--- config.mk ---
export PLATFORM = ihp-sg13g2
export DESIGN_NAME = bus_arbiter
export DESIGN_NICKNAME = d
export VERILOG_FILES = /design/src/rtl/bus_arbiter_pkg.sv /design/src/rtl/bus_arbiter_rr_pick2.sv /design/src/rtl/bus_arbiter.sv
export SDC_FILE = /design/constraint.sdc
export NUM_CORES = 1
export LEC_CHECK = 0
export BUFFER_PORTS_ARGS = -buffer_cell sg13g2_buf_2
export CORE_ASPECT_RATIO = 2
export CORE_MARGIN = 20
export CORE_UTILIZATION = 44
export CTS_CLUSTER_SIZE = 7
export DETAILED_ROUTE_END_ITERATION = 8
export PLACE_DENSITY_LB_ADDON = 0.05
export SLEW_MARGIN = 25
export SYNTH_ARGS = -nofsm -noshare
export SYNTH_HDL_FRONTEND = slang
export SYNTH_HIERARCHICAL = 1
export SYNTH_SLANG_ARGS = --single-unit
--- constraint.sdc ---
create_clock -name clk -period 1.1 [get_ports clk]
set_input_delay 0.11 -clock clk [delete_from_list [all_inputs] [get_ports clk]]
set_output_delay 0.11 -clock clk [all_outputs]
set_load 0.05 [all_outputs]
--- src/rtl/bus_arbiter_pkg.sv ---
// Shared types for the two-master bus arbiter.
// Word width and FSM state encodings.
package bus_arbiter_pkg;

    localparam int WORD_W = 32;

    typedef logic [WORD_W-1:0] word_t;

    typedef enum logic [1:0] {
        ARB_IDLE = 2'd0,
        ARB_BUSY = 2'd1,
        ARB_DONE = 2'd2
    } arb_state_t;

endpackage

--- src/rtl/bus_arbiter_rr_pick2.sv ---
// Two-way round-robin picker.
// On a tie the master that did not win last time is chosen.
module rr_pick2 (
    input  logic [1:0] req,
    input  logic       last,
    output logic       valid,
    output logic       winner
);

    always_comb begin
        valid  = |req;
        winner = req[1];
        if (&req) begin
            winner = ~last;
        end
    end

endmodule

--- src/rtl/bus_arbiter.sv ---
// Round-robin arbiter sharing the bridge port between CPU (m0) and DMA (m1).
// Latches the granted request and holds it on the bridge until ready or timeout.
module bus_arbiter
    import bus_arbiter_pkg::*;
#(
    parameter int unsigned TIMEOUT = 15
) (
    input  logic        clk,
    input  logic        reset_n,
    input  logic        m0_req,
    input  logic        m1_req,
    input  word_t       m0_addr,
    input  word_t       m1_addr,
    input  logic        m0_we,
    input  logic        m1_we,
    input  logic [3:0]  m0_be,
    input  logic [3:0]  m1_be,
    input  word_t       m0_wd,
    input  word_t       m1_wd,
    input  word_t       m0_pc,
    input  word_t       m1_pc,
    output logic        m0_gnt,
    output logic        m1_gnt,
    output logic        m0_done,
    output logic        m1_done,
    output logic        m0_err,
    output logic        m1_err,
    output word_t       m0_rd,
    output word_t       m1_rd,
    output word_t       PrAddr,
    output logic [3:0]  PrBE,
    output word_t       PrWD,
    output word_t       PrPC,
    output logic        PrWE,
    input  word_t       PrRD,
    input  logic        bus_ready
);

    localparam logic [7:0] CNT_LAST = 8'(TIMEOUT - 1);

    arb_state_t state_q, state_d;
    logic       owner_q, owner_d;
    logic       last_q, last_d;
    word_t      addr_q, addr_d;
    logic       we_q, we_d;
    logic [3:0] be_q, be_d;
    word_t      wd_q, wd_d;
    word_t      pc_q, pc_d;
    logic [7:0] cnt_q, cnt_d;
    word_t      rdata_q, rdata_d;
    logic       err_q, err_d;

    logic pick_valid;
    logic pick_winner;

    rr_pick2 u_pick (
        .req    ({m1_req, m0_req}),
        .last   (last_q),
        .valid  (pick_valid),
        .winner (pick_winner)
    );

    always_ff @(posedge clk or negedge reset_n) begin
        if (!reset_n) begin
            state_q <= ARB_IDLE;
            owner_q <= 1'b0;
            last_q  <= 1'b1;
            addr_q  <= '0;
            we_q    <= 1'b0;
            be_q    <= '0;
            wd_q    <= '0;
            pc_q    <= '0;
            cnt_q   <= '0;
            rdata_q <= '0;
            err_q   <= 1'b0;
        end else begin
            state_q <= state_d;
            owner_q <= owner_d;
            last_q  <= last_d;
            addr_q  <= addr_d;
            we_q    <= we_d;
            be_q    <= be_d;
            wd_q    <= wd_d;
            pc_q    <= pc_d;
            cnt_q   <= cnt_d;
            rdata_q <= rdata_d;
            err_q   <= err_d;
        end
    end

    always_comb begin
        state_d = state_q;
        owner_d = owner_q;
        last_d  = last_q;
        addr_d  = addr_q;
        we_d    = we_q;
        be_d    = be_q;
        wd_d    = wd_q;
        pc_d    = pc_q;
        cnt_d   = cnt_q;
        rdata_d = rdata_q;
        err_d   = err_q;
        unique case (state_q)
            ARB_IDLE: begin
                if (pick_valid) begin
                    owner_d = pick_winner;
                    addr_d  = pick_winner ? m1_addr : m0_addr;
                    we_d    = pick_winner ? m1_we   : m0_we;
                    be_d    = pick_winner ? m1_be   : m0_be;
                    wd_d    = pick_winner ? m1_wd   : m0_wd;
                    pc_d    = pick_winner ? m1_pc   : m0_pc;
                    cnt_d   = '0;
                    state_d = ARB_BUSY;
                end
            end
            ARB_BUSY: begin
                if (bus_ready) begin
                    rdata_d = we_q ? '0 : PrRD;
                    err_d   = 1'b0;
                    state_d = ARB_DONE;
                end else if (cnt_q == CNT_LAST) begin
                    rdata_d = '0;
                    err_d   = 1'b1;
                    state_d = ARB_DONE;
                end else begin
                    cnt_d = cnt_q + 8'd1;
                end
            end
            ARB_DONE: begin
                last_d  = owner_q;
                state_d = ARB_IDLE;
            end
            default: state_d = ARB_IDLE;
        endcase
    end

    logic busy;
    logic done;
    assign busy = (state_q == ARB_BUSY);
    assign done = (state_q == ARB_DONE);

    // Write strobe is gated by ready so a stalled write commits exactly once.
    assign PrAddr = busy ? addr_q : '0;
    assign PrBE   = busy ? be_q   : '0;
    assign PrWD   = busy ? wd_q   : '0;
    assign PrPC   = busy ? pc_q   : '0;
    assign PrWE   = busy & we_q & bus_ready;

    assign m0_gnt  = (busy | done) & ~owner_q;
    assign m1_gnt  = (busy | done) &  owner_q;
    assign m0_done = done & ~owner_q;
    assign m1_done = done &  owner_q;
    assign m0_err  = m0_done & err_q;
    assign m1_err  = m1_done & err_q;
    assign m0_rd   = m0_done ? rdata_q : '0;
    assign m1_rd   = m1_done ? rdata_q : '0;

endmodule

==> After elaboration in Yosys (flattened, before gate mapping) <==
Cells that the tools add are included.
{ "word_totals": {"reg_bits": 146, "in_bits": 239, "output_inout_bits": 171, "wordCells": 64} }
{ "classes": {"add_sub_neg": 1, "eq_ne": 7, "muxes": 25, "n_bitwise": 11, "reduce_logical": 9} }
{ "op_table": {"columns": ["cell", "count"], "rows": [
  ["$mux W32", 11],
  ["$mux W8", 3],
  ["$pmux W8 S2", 1],
  ["$add A8 B1 Y8 const B", 1],
  ["$and A1 B1 Y1", 8],
  ["$eq A8 B4 Y1 const B", 1],
  ["$mux W4", 2],
  ["$reduce_and A2 Y1", 4],
  ["$mux W2", 3],
  ["$ne A2 B2 Y1 const B", 3],
  ["$mux W1", 4],
  ["$pmux W2 S2", 1],
  ["$reduce_and A4 Y1", 1],
  ["$reduce_bool A2 Y1", 2],
  ["$ne A3 B2 Y1 const B", 1],
  ["$eq A2 B1 Y1 const B", 1],
  ["$eq A2 B2 Y1 const B", 1],
  ["$logic_not A2 Y1", 1],
  ["$not A1 Y1", 2],
  ["$reduce_or A2 Y1", 1],
  ["$or A1 B1 Y1", 1]
]} }

==> Longest topological paths before layout <==
Gate-level depths: netlist (run 1).
{ "logic_depth": {"word_depth": 4, "ltp_mapped": 8} }

==> Cells and area by module <==
The synthesis (run 1) kept the hierarchy.
{ "by_module_without_submodules": {"columns": ["mod", "instances", "cells_each", "area_each_um2", "seq_area_each_um2"], "rows": [
  ["bus_arbiter", 1, 921, 14360.9, 7152.4],
  ["rr_pick2", 1, 3, 23.6, 0.0]
]} }

==> Worst setup path before layout (run 1) <==
Ideal clock, no wire load.
{ "synth_timing": {"path_kind": "reg-to-output", "from": "register state_q[0]", "to": "output m0_rd[22]", "arrival_time_ps": 1056, "required_time_ps": 990, "setup_slack_ps": -66, "path_stages_with_launch": 6, "path_cell_list": "dfrbpq_1 nand2b_1 nor2_1 buf_1 buf_1 and2_1"} }
{ "synth_via": {"elab_chain_len": 3} }
{ "synth_lines": {"columns": ["element", "line_no", "text"], "rows": [
  ["from (decl)", "bus_arbiter.sv:41", "arb_state_t state_q, state_d;"],
  ["from (signal assigned)", "bus_arbiter.sv:77", "state_q <= state_d;"],
  ["$eq A2 B2 Y1", "bus_arbiter.sv:140", "assign done = (state_q == ARB_DONE);"],
  ["$and A1 B1 Y1", "bus_arbiter.sv:151", "assign m0_done = done & ~owner_q;"],
  ["via m0_done", "bus_arbiter.sv:24", "output logic m0_done,"],
  ["$mux W32", "bus_arbiter.sv:155", "assign m0_rd = m0_done ? rdata_q : '0;"],
  ["to (decl)", "bus_arbiter.sv:28", "output word_t m0_rd,"]
]} }
The timed path passes the listed nets, and every way through them passes these cells.

==> Worst setup path after layout (run 1) <==
{ "layout_timing": {"from": "register state_q[0]", "to": "output m1_rd[31]"} }
{ "layout_via": {"elab_chain_len": 3} }
{ "layout_lines": {"columns": ["element", "line_no", "text"], "rows": [
  ["$eq A2 B2 Y1", "bus_arbiter.sv:140", null],
  ["$and A1 B1 Y1", "bus_arbiter.sv:152", "assign m1_done = done & owner_q;"],
  ["$mux W32", "bus_arbiter.sv:156", "assign m1_rd = m1_done ? rdata_q : '0;"],
  ["to (decl)", "bus_arbiter.sv:29", "output word_t m1_rd,"]
]} }
Every way passes these cells.

==> summary by stage, run 1 <==
Run status
The run finished, with violations left. The final reports fail on fanout limit, setup timing.

Power
Sequential cells burn 32.5% of the power. Of the total power, the share spent switching nets is 33.1%. For this design the ratio of total power to cell area is 1270 mW/mm^2. The clock network burns between 10% and 20% of the power. The combinational power share is 49.5%. The worst-case IR drop observed on VDD is roughly 0.014 V.

The switching component of the power is about 12 mW. The static power due to leakage is 687 nW. The cell internal power dissipation is approximately 24 mW.

Floorplan
In this run the core area contains 66 standard-cell rows. The height of the die is 296 um. The die covers 0.0496 mm^2. During tapcell insertion the tool placed 0 well taps. In this run the horizontal extent of the chip is 168 um. Pin placement for this block handled 410 I/O pins. The placeable core region is between 0.03 and 0.04 mm^2. The starting density of the core is a little under half.

GRT
The via count of the first global-routing pass came to around 10000. The initial antenna violation count is 0. In the global route stage, overall resource usage came out at 14.9%. The total congestion overflow after global routing is 0. The largest net degree at the start of global routing is 17. The first global-routing pass estimated 82100 um of wire.

Synthesis
The number of nets handed over by synthesis was 1163. The post-synthesis compound-gate area fraction is roughly 14%. The number of distinct library cells after synthesis is 28.

The synthesized design contains between 100 and 150 register bits. Measured against the total synthesized area, the mux share comes to approximately 4.3%. The most used flip-flop cell after synthesis is sg13g2_dfrbpq_1. Synthesis produced a netlist whose cell count is around 920. During synthesis, Yosys emitted a total of 4 warnings. The fraction of synthesized cell area in xor and xnor cells is 0.303%. After synthesis, the largest family of logic cells by area is simple AND/OR/NAND/NOR gates.

The cell area that synthesis handed to floorplanning was 0.0144 mm^2. Sequential elements use approximately 50% of the synthesized area. The per-instance average area after synthesis is 15.6 um^2. The simple logic cell fraction of the synthesized area is between 20% and 30%.

Run
Across the run, the number of max-cap violations was 0.

Detailed routing
The routed wire length is 62300 um. After detailed routing, the number of vias per cell comes to 6.13. The via count is 10552. In this run, the number of DRC markers left after iteration 0 of detailed routing was between 800 and 900. The DRC violations left is 0. After detailed routing, the average wire length per cell comes to between 30 and 40 um. The residual antenna-violating net count after detailed routing is 0. The first detailed-routing pass took 4 iterations.

Timing
The max-slew violation count is 0. Setup repair after global routing could not meet its margin everywhere. The final cycle utilization of the critical path is 132%. At the pin with the least slew margin, the transition time is between 200 and 300 ps. The setup slack of the critical path after layout is -354 ps. The number of max-fanout violations in the final report is 1.

Across the routed clock network, the largest skew measured is 13.8 ps. The final number of hold-violating endpoints came to 0. The worst hold slack is ~15 ps. Setup violations remaining at the end of the flow were counted as 291. Derived from the worst setup path, the maximum achievable clock frequency is 0.688 GHz.

Measured against its own limit, the worst slew margin works out to between 80% and 90%. Subtracting the final worst setup slack from the clock period gives 1450 ps.

Setup path
The type of origin of the critical path is a flop. The endpoint type of the worst setup path is an output port. Counting cells, the worst reg-to-reg path comes to 8.

At the worst endpoint, the required time is slightly below 1000 ps. The worst endpoint data arrival time is 1340 ps. Along the worst path, the maximum fanout reaches 8. The path type of the worst setup path is reg2out.

Finish
Compared with the post-synthesis result, the final layout area differs by 95.6%. The fraction of layout cells with a size suffix above 1 is 37.5%. The post-layout utilization of the core is 88.3%. The number of inserted filler cells in the final layout is 786. The net count reported at finish is 1949. The count of antenna diodes in the layout is 0.

Placed design
The sum of net half-perimeters after detailed placement is 32800 um. The routability congestion estimate is between 0.6 and 0.7. The count of input and output buffers is 409.

Hold path
The worst hold-check path type is in2reg. The worst hold path passes through 3 cells.

Clock tree
Clock-pin slew was measured on the worst setup and hold paths at 30 ps. The clock network latency to the later pin of the worst-skew pair is between 300 and 400 ps. The cell at the root of the clock tree is sg13g2_buf_8. The maximum level of the CTS H-tree is 5. The clock passes through at most 3 buffers.

For this design, the sink count on the clock tree is 146. Buffers inserted during clock tree synthesis total 49. TritonCTS built the clock tree.
[metrics by stage]
stage / power, mW / instance area, um^2 / instances / setup WS [ps] / TNS, ps
6_report: 35.6 / 28100 / 1722 / -354 / -50210
5_1_grt: 36.7 / 28100 / 1722 / -432 / -73370
4_1_cts: 33.8 / 27500 / 1703 / -313 / -38400
3_5_place_dp: 22.5 / 19300 / 1428 / -65.0 / -304
3_3_place_gp: 22.4 / 19300 / 1427 / -7.96 / -30.9
2_1_floorplan: 18.3 / 14400 / 924 / 0.718 / 0
[flip-flops by register name (all words and copies together) (netlist names), 2 cells and up]
signal / flops
addr_q: 32
be_q: 4
cnt_q: 8
pc_q: 32
rdata_q: 32
state_q: 2
wd_q: 32
[power groups by stage]
stage                     Clock, mW  Sequential (mW)  Combinational (mW)
after floorplan                   0             11.1                7.17
after global placement            0             11.3                11.1
after detailed placement          0             11.3                11.2
after CTS                      6.34             11.3                16.1
after global routing           6.66             11.7                18.3
final                          6.42             11.6                17.6
[placed cells by master (no fill, tap or decap), drive strengths merged]
master and count:
and2 199, mux2 34, a21o 1, a22oi 2, nand3 6, a21oi 211
dfrbpq 146, dlygate4sd3 199, nand2 4, nor3 2, o21ai 5, nor2b 103
buf 664, and3 1, or2 1, nor2 111, xor2 3, nand4 2
inv 23, and4 2, or4 1, nand2b 2
[layout make-up]
type	count	area (um^2)	area share, %
Timing Repair Buffer	814	12800	45.4
Sequential cell	146	7160	25.4
Multi-Input combinational cell	690	6570	23.4
Clock buffer	49	1500	5.35
Clock inverter	14	76.2	0.271
Inverter	9	50.8	0.181
[critical path, stage by stage (launching register included)]
cell             delay [ps]
sg13g2_dfrbpq_2         200
sg13g2_nand2b_2         160
sg13g2_nor2_2           150
sg13g2_buf_8            130
sg13g2_buf_1             90
sg13g2_and2_2           130
sg13g2_buf_8            100
[cell families (layout without fill, tap and decap cells)]
logic type | count (synthesis) | count (layout)
flip-flops | 146 | 146
buffers and inverters | 88 | 886
AO/OA/AOI/OAI | 219 | 219
multiplexers | 34 | 34
XOR/XNOR | 3 | 3
AND/OR/NAND/NOR | 434 | 434
[cells in the mapped netlist, drive strengths merged (2+ instances only)]
master    n  area share [%]
nand2     4            0.20
a22oi     2            0.15
dfrbpq  146              50
nand2b    2            0.13
o21ai     5            0.32
nor3      2            0.18
nand3     6            0.38
xor2      3            0.30
inv       9            0.34
buf      79             5.3
mux2     34             4.3
and2    199              13
a21oi   211              13
nor2b   103             6.5
and4      2            0.20
nand4     2            0.15
nor2    111             5.6
[timing repair]
item	CTS	global route
setup buffers	17	23
setup endpoints to repair	189	249
cloned	0	0
pin swaps	21	9
hold endpoints to repair	130	2
resized for setup	410	106
hold buffers	197	2
[final timing paths]
check,start,endpoint,slack (ps)
hold reg to reg,be_q[1],be_q[1],300
setup / recovery,state_q[0],m1_rd[31],-350
setup reg to reg,state_q[0],pc_q[1],-220
max in group asynchronous,reset_n,pc_q[13],610
min in group asynchronous,reset_n,wd_q[5],120
hold / removal,m1_wd[3],wd_q[3],10
[per-layer routing]
layer / vias to the layer above / routed length [um] / part of all wire, % / track usage [%]
Metal5: - / 22 / 0.035 / 0
Metal4: 7 / 4980 / 8.0 / 0.847
Metal3: 644 / 25800 / 41 / 21.8
Metal2: 5173 / 31500 / 51 / 39.0
Metal1: 4728 / - / - / -
No activity file was read; power rests on OpenSTA's default activity.
==> run 2: changes to the inputs <==
- CORE_MARGIN: 20 -> 30
==> run 2 against run 1 <==
  * The flow finishes with violations (hold timing, fanout limit, setup timing)
  * Clock skew decreased by 5.2 ps
  * Flip-flop and latch count stayed put
  * Register-to-register slack improved by 140 ps
  * Count of clock-buffer cells in the layout unchanged
  * Core utilization shrank 2.4 points
  * Non-clock buffer count is 14 lower
  * Largest cell class unchanged
  * Largest power group unchanged
  * Highest routed layer is now Metal4
==> summary by stage, run 2 (synthesis gave the netlist of run 1 again) <==
Run status
Violations in the final reports: hold timing, fanout limit, setup timing (was fanout limit, setup timing). Result of the run: finished, violations left (unchanged).

Detailed routing
The detailed router's first-iteration violation count is 816 (was 874). The routed length on Metal2 is 30500 um (was 31500 um). The wire length on Metal4 came to 2870 um (was 4980 um). The routed wire length is 60500 um (was 62300 um). The Metal3 wire length was 27200 um (was 25800 um). The DRC violations left came to 0 (unchanged). The via count is 9948 (was 10552). The routed via count divided by cell count is 5.82 (was 6.13).

The residual antenna-violating net count after detailed routing is 0 (unchanged). The final routed wire length divided by cell count is 35.4 um (was 36.2 um). The number of optimization iterations in the first detailed-route pass is 4 (unchanged).

GRT
The total congestion overflow after global routing is 0 (unchanged). The initial antenna violation count is 0 (unchanged). The overall global routing resource usage is 12.4% (was 14.9%). The wire length of the first global-routing pass came to 81000 um (was 82100 um). The via count of the first global-routing pass is 10036 (was 10140). The largest net degree at the start of global routing came to 17 (unchanged).

Timing
The setup slack of the critical path after layout is -230 ps (was -354 ps). The final cycle utilization of the critical path is 121% (was 132%). The final setup violation count came to 204 (was 291). The number of max-fanout violations in the final report is 1 (unchanged).

The transition time at the pin with the least slew margin came to 249 ps (was 283 ps). The remaining max-slew budget at the tightest pin is 90.1% (was 88.7%). The post-route minimum period came to 1330 ps (was 1450 ps). The worst-case clock skew is 8.51 ps (was 13.8 ps). The worst hold slack came to -0.809 ps (was 14.5 ps).

The maximum frequency from static timing analysis is 0.752 GHz (was 0.688 GHz). The final number of hold-violating endpoints is 1 (was 0). Setup repair after global routing missed its margin: true (unchanged). The max-slew violation count was 0 (unchanged).

Setup path
The critical path data required time came to 990 ps (about the same). The critical-path maximum fanout is 8 (unchanged). The type of origin of the critical path is a flop (unchanged). The path type of the worst setup path is reg2out (unchanged). The worst endpoint data arrival time is 1220 ps (was 1340 ps).

The endpoint type of the worst setup path is an output port (unchanged).

Finish
The post-route standard cell area excluding fillers was 0.0277 mm^2 (was 0.0281 mm^2). The count of antenna diodes in the layout came to 0 (unchanged). The fraction of layout cells with a size suffix above 1 is 37.6% (was 37.5%). The net count reported at finish is 1935 (was 1949).

The number of standard cells in the final layout excluding fillers came to 1708 (was 1722). The area added between synthesis and finish is 92.4% (was 95.6%). The post-layout utilization of the core is 85.9% (was 88.3%). The leading cell type in the layout, fill and taps excluded is sg13g2_buf_2 (unchanged). Most frequent cells in the layout: sg13g2_buf_2, sg13g2_buf_8, sg13g2_a21oi_1 (unchanged).

Placed design
The cell count after placement was 1426 (was 1428). The count of input and output buffers is 409 (unchanged). The routability congestion estimate is 0.617 (was 0.634). The sum of net half-perimeters after detailed placement is 37200 um (was 32800 um). The worst slack at placement came to -29.0 ps (was -65.0 ps). The instance area at placement is 0.0192 mm^2 (was 0.0193 mm^2).

Clock tree
The TritonCTS clock tree is done (unchanged). The buffer depth of the longest clock path is 3 (unchanged). The maximum level of the CTS H-tree is 5 (unchanged). The number of clock sinks came to 146 (unchanged). The clock network latency to the later pin of the worst-skew pair is 370 ps (was 380 ps). The CTS buffer count is 49 (unchanged).

The clock transition at the registers of the reported paths came to 30 ps (about the same). The cell at the root of the clock tree is sg13g2_buf_8 (unchanged).

Floorplan
The placeable core region is 0.0322 mm^2 (was 0.0319 mm^2). The starting density of the core is 44.7% (was 45.2%). The count of boundary I/O pins is 410 (unchanged).

The height of the die is 316 um (was 296 um). The die outline width was 188 um (was 168 um). The total die area was 0.0593 mm^2 (was 0.0496 mm^2). The cell row count is 67 (was 66). The tapcell count is 0 (unchanged).

Run
The reported max-cap violation count was 0 (unchanged).

Power
The power density relative to cell area is 1240 mW/mm^2 (was 1270 mW/mm^2). The static power due to leakage is 716 nW (was 687 nW). The maximum resistive drop on vdd is 0.0376 V (was 0.0144 V).

Hold path
The worst hold-check path type is in2reg (unchanged).
-- run 2: changes by cell type in the layout (fill, tap and decap cells not counted), sizes merged --
cell         change
buf              -8
dlygate4sd3      -6
-- run 2: critical path: stages (launching register included) --
cell             delay [ps]
sg13g2_dfrbpq_2         190
sg13g2_nor2b_2          150
sg13g2_buf_8            110
sg13g2_buf_16            90
sg13g2_buf_1             80
sg13g2_and2_1           120
sg13g2_buf_8            100
-- run 2: final timing paths --
kind | start | endpoint | slack [ps] | depth (start not counted)
hold reg to reg | pc_q[6] | pc_q[6] | 300 | 2
max in group asynchronous | reset_n | rdata_q[31] | 620 | 3
setup reg to reg | cnt_q[6] | rdata_q[30] | -80 | 6
hold / removal | m1_wd[1] | wd_q[1] | -0.8 | 3
min in group asynchronous | reset_n | addr_q[25] | 120 | 2
setup / recovery | state_q[0] | PrBE[0] | -230 | 6
-- run 2: timing repair --
action | in CTS | in global routing
endpoints found under the setup margin | 171 | 241
endpoints found under the hold margin | 129 | 2
gates resized for setup | 406 | 104
cloned | 0 | 0
hold buffers | 191 | 2
pin swaps | 44 | 13
setup buffers | 7 | 21
-- run 2: area by class of cell --
class                      count  area (um^2)
timing repair buffer         800        12300
sequential                   146         7160
clock buffer                  49         1500
multi-input combinational    690         6580
fill                         892         4540
inverter                       9         50.8
clock inverter                14         76.2
-- run 2: per-layer routing --
| layer | up-vias | GRT usage [%] | share of wire, % |
|---|---|---|---|
| Metal5 | - | 0 | 0 |
| Metal4 | 0 | 0.739 | 4.7 |
| Metal3 | 352 | 20.0 | 45 |
| Metal2 | 4900 | 30.3 | 50 |
| Metal1 | 4696 | - | - |
-- run 2: power breakdown --
group,internal [mW],switching (mW)
combinational,8.36,8.15
clock,4.35,1.98
sequential,10.5,1.00
total,23.2,11.1
-- run 2: stage by stage --
step | total power [mW] | TNS [ps] | hold WS [ps]
5_1_grt | 35.6 | -48260 | 2.10
2_1_floorplan | 18.3 | 0 | 207
3_5_place_dp | 22.4 | -53.9 | 292
6_report | 34.3 | -32080 | -0.809
3_3_place_gp | 22.3 | 0 | 289
4_1_cts | 33.2 | -33600 | 0.0775
==> run 3: changes to the inputs <==
- CORE_ASPECT_RATIO: 2 -> default
==> run 3 against run 2 <==
  * The run ends with fanout limit, setup timing unresolved
  * Combinational power is 4% higher
  * Routed wire length is 5.8% higher
  * Worst hold slack better by 9.1 ps
  * Sequential share of layout area is 0.28 points lower
  * Flip-flop and latch count stayed put
  * Clock power is 0.8% higher
  * Via count is 3.0% higher
  * Critical path type unchanged
==> summary by stage, run 3 (synthesis gave the netlist of run 1 again) <==
Clock tree
The cell at the root of the clock tree is sg13g2_buf_8 (unchanged). The TritonCTS clock tree is done (unchanged). The clock transition at the registers of the reported paths was 20 ps (was 30 ps). The CTS buffer count is 49 (unchanged). The number of clock sinks is 146 (unchanged). The clock network latency to the later pin of the worst-skew pair is 370 ps (about the same). The maximum level of the CTS H-tree came to 5 (unchanged).

The buffer depth of the longest clock path was 3 (unchanged).

Timing
Setup repair after global routing missed its margin: true (unchanged). The final cycle utilization of the critical path is 123% (was 121%). The worst hold slack was 8.30 ps (was -0.809 ps).

The final setup violation count is 220 (was 204). The remaining max-slew budget at the tightest pin came to 89.8% (was 90.1%). The worst-case clock skew is 11.4 ps (was 8.51 ps).

The post-route minimum period is 1350 ps (was 1330 ps). The aggregate negative setup slack is -32350 ps (was -32080 ps). The final number of hold-violating endpoints is 0 (was 1). The transition time at the pin with the least slew margin is 256 ps (was 249 ps). The maximum frequency from static timing analysis is 0.739 GHz (was 0.752 GHz). The setup slack of the critical path after layout is -253 ps (was -230 ps). The number of max-fanout violations in the final report is 1 (unchanged).

The max-slew violation count was 0 (unchanged).

Setup path
The critical-path maximum fanout is 7 (was 8). Cell-by-cell listing of the critical path: nand2b_2, nor2_2, buf_8, buf_16, and2_1, buf_8 (was nor2b_2, buf_8, buf_16, buf_1, and2_1, buf_8). The critical path data required time is 990 ps (about the same).

The endpoint type of the worst setup path is an output port (unchanged). The buffer and inverter count on the worst path is 3 (was 4). The worst endpoint data arrival time is 1240 ps (was 1220 ps). The type of origin of the critical path is a flop (unchanged). The delay contributed by the slowest stage of the critical path is 190 ps (about the same). The master of the slowest instance on the critical path is sg13g2_dfrbpq_2 (unchanged). The family with the most delay on the worst path is simple AND/OR/NAND/NOR gates (was buffers and inverters). The most used cell along the critical path is sg13g2_buf_8 (unchanged). The path type of the worst setup path is reg2out (unchanged).

Detailed routing
The Metal3 wire length was 26800 um (was 27200 um). The wire length on Metal4 was 4260 um (was 2870 um). The routed wire length came to 64000 um (was 60500 um). The routed length on Metal2 is 33000 um (was 30500 um). The number of optimization iterations in the first detailed-route pass is 5 (was 4).

The final routed wire length divided by cell count came to 37.7 um (was 35.4 um). The via count came to 10242 (was 9948). The DRC violations left is 0 (unchanged).

The routed via count divided by cell count is 6.03 (was 5.82). The residual antenna-violating net count after detailed routing is 0 (unchanged). The detailed router's first-iteration violation count came to 942 (was 816).

Power
The power density relative to cell area is 1250 mW/mm^2 (was 1240 mW/mm^2). The static power due to leakage came to 702 nW (was 716 nW). The maximum resistive drop on vdd is 0.0110 V (was 0.0376 V).

Finish
The leading cell type in the layout, fill and taps excluded is sg13g2_buf_2 (unchanged). The fraction of layout cells with a size suffix above 1 is 40.8% (was 37.6%). The count of antenna diodes in the layout is 0 (unchanged). Most frequent cells in the layout: sg13g2_buf_2, sg13g2_buf_8, sg13g2_a21oi_1 (unchanged).

The number of inserted filler cells in the final layout is 836 (was 892). The number of standard cells in the final layout excluding fillers is 1699 (was 1708). The area added between synthesis and finish is 94.5% (was 92.4%).

The post-layout utilization of the core is 87.3% (was 85.9%). The net count reported at finish is 1926 (was 1935).

Placed design
The count of input and output buffers is 409 (unchanged). The sum of net half-perimeters after detailed placement came to 37200 um (about the same). The cell count after placement came to 1451 (was 1426). The routability congestion estimate came to 0.621 (was 0.617).

Run
The reported max-cap violation count is 0 (unchanged).

Floorplan
The placeable core region was 0.0321 mm^2 (was 0.0322 mm^2). The tapcell count is 0 (unchanged). The starting density of the core came to 44.9% (was 44.7%). The total die area is 0.0580 mm^2 (was 0.0593 mm^2). The height of the die is 241 um (was 316 um).

The cell row count is 47 (was 67). The die outline width is 241 um (was 188 um). The count of boundary I/O pins is 410 (unchanged).

GRT
The via count of the first global-routing pass is 9813 (was 10036). The wire length of the first global-routing pass is 79300 um (was 81000 um). The initial antenna violation count is 0 (unchanged). The overall global routing resource usage is 12.3% (was 12.4%). The largest net degree at the start of global routing is 17 (unchanged). The total congestion overflow after global routing is 0 (unchanged).

Run status
Result of the run: finished, violations left (unchanged). Violations in the final reports: fanout limit, setup timing (was hold timing, fanout limit, setup timing).

Hold path
The worst hold-check path type is in2reg (unchanged).
## run 3: cell types whose count changed in the layout (fill, tap and decap cells not counted), sizes merged
cell,previous run,this run
dlygate4sd3,193,172
buf,656,668
## run 3: repair_timing
action                                 in CTS  in global routing
hold buffers                              154                 18
setup endpoints to repair                 218                295
setup buffers                              10                 13
resized for setup                         427                168
endpoints found under the hold margin     113                 18
pin swaps                                  42                 11
## run 3: cell type report
type                    instances  area [um^2]  area share (%)
inverters                       9         52.6           0.188
clock buffers                  49         1500            5.38
multi-input cells             690         6750            24.1
clock inverters                14         76.2           0.272
repair buffers                791        12400            44.5
flip-flops and latches        146         7160            25.6
## run 3: metrics by stage
stage,setup slack [ps],total power [mW],instance area (um^2)
after floorplan,0.718,18.3,14400
after global placement,-24.7,22.3,19300
after detailed placement,-177,22.5,19300
after CTS,-208,33.1,26500
after global routing,-320,36.2,28000
final,-253,35.0,28000
## run 3: path summary, 6_finish.rpt
path	startpoint	endpoint	cells after the start	slack, ps
min reg2reg	last_q	last_q	2	300
max	state_q[0]	m0_rd[26]	6	-250
min	m1_pc[19]	pc_q[19]	3	8
min in group asynchronous	reset_n	wd_q[2]	2	380
max reg2reg	state_q[0]	addr_q[18]	7	-60
max in group asynchronous	reset_n	addr_q[11]	4	240
## run 3: layer usage
layer,up-vias,GRT usage [%],part of all wire (%)
Metal1,4688,-,-
Metal2,5007,30.3,51
Metal3,543,19.5,42
Metal4,4,0.591,6.6
Metal5,-,0,0.030
## run 3: power breakdown
group / internal [mW] / switching (mW)
sequential: 10.5 / 1.07
clock: 4.35 / 2.02
combinational: 8.60 / 8.51
total: 23.4 / 11.6
## run 3: worst reg2reg max path: stages, from the launching register on
cell and delay [ps]:
sg13g2_dfrbpq_2 190, sg13g2_buf_1 90, sg13g2_nor3_1 150, sg13g2_buf_4 170
sg13g2_buf_8 100, sg13g2_buf_1 150, sg13g2_nor2_1 90, sg13g2_a21oi_1 100
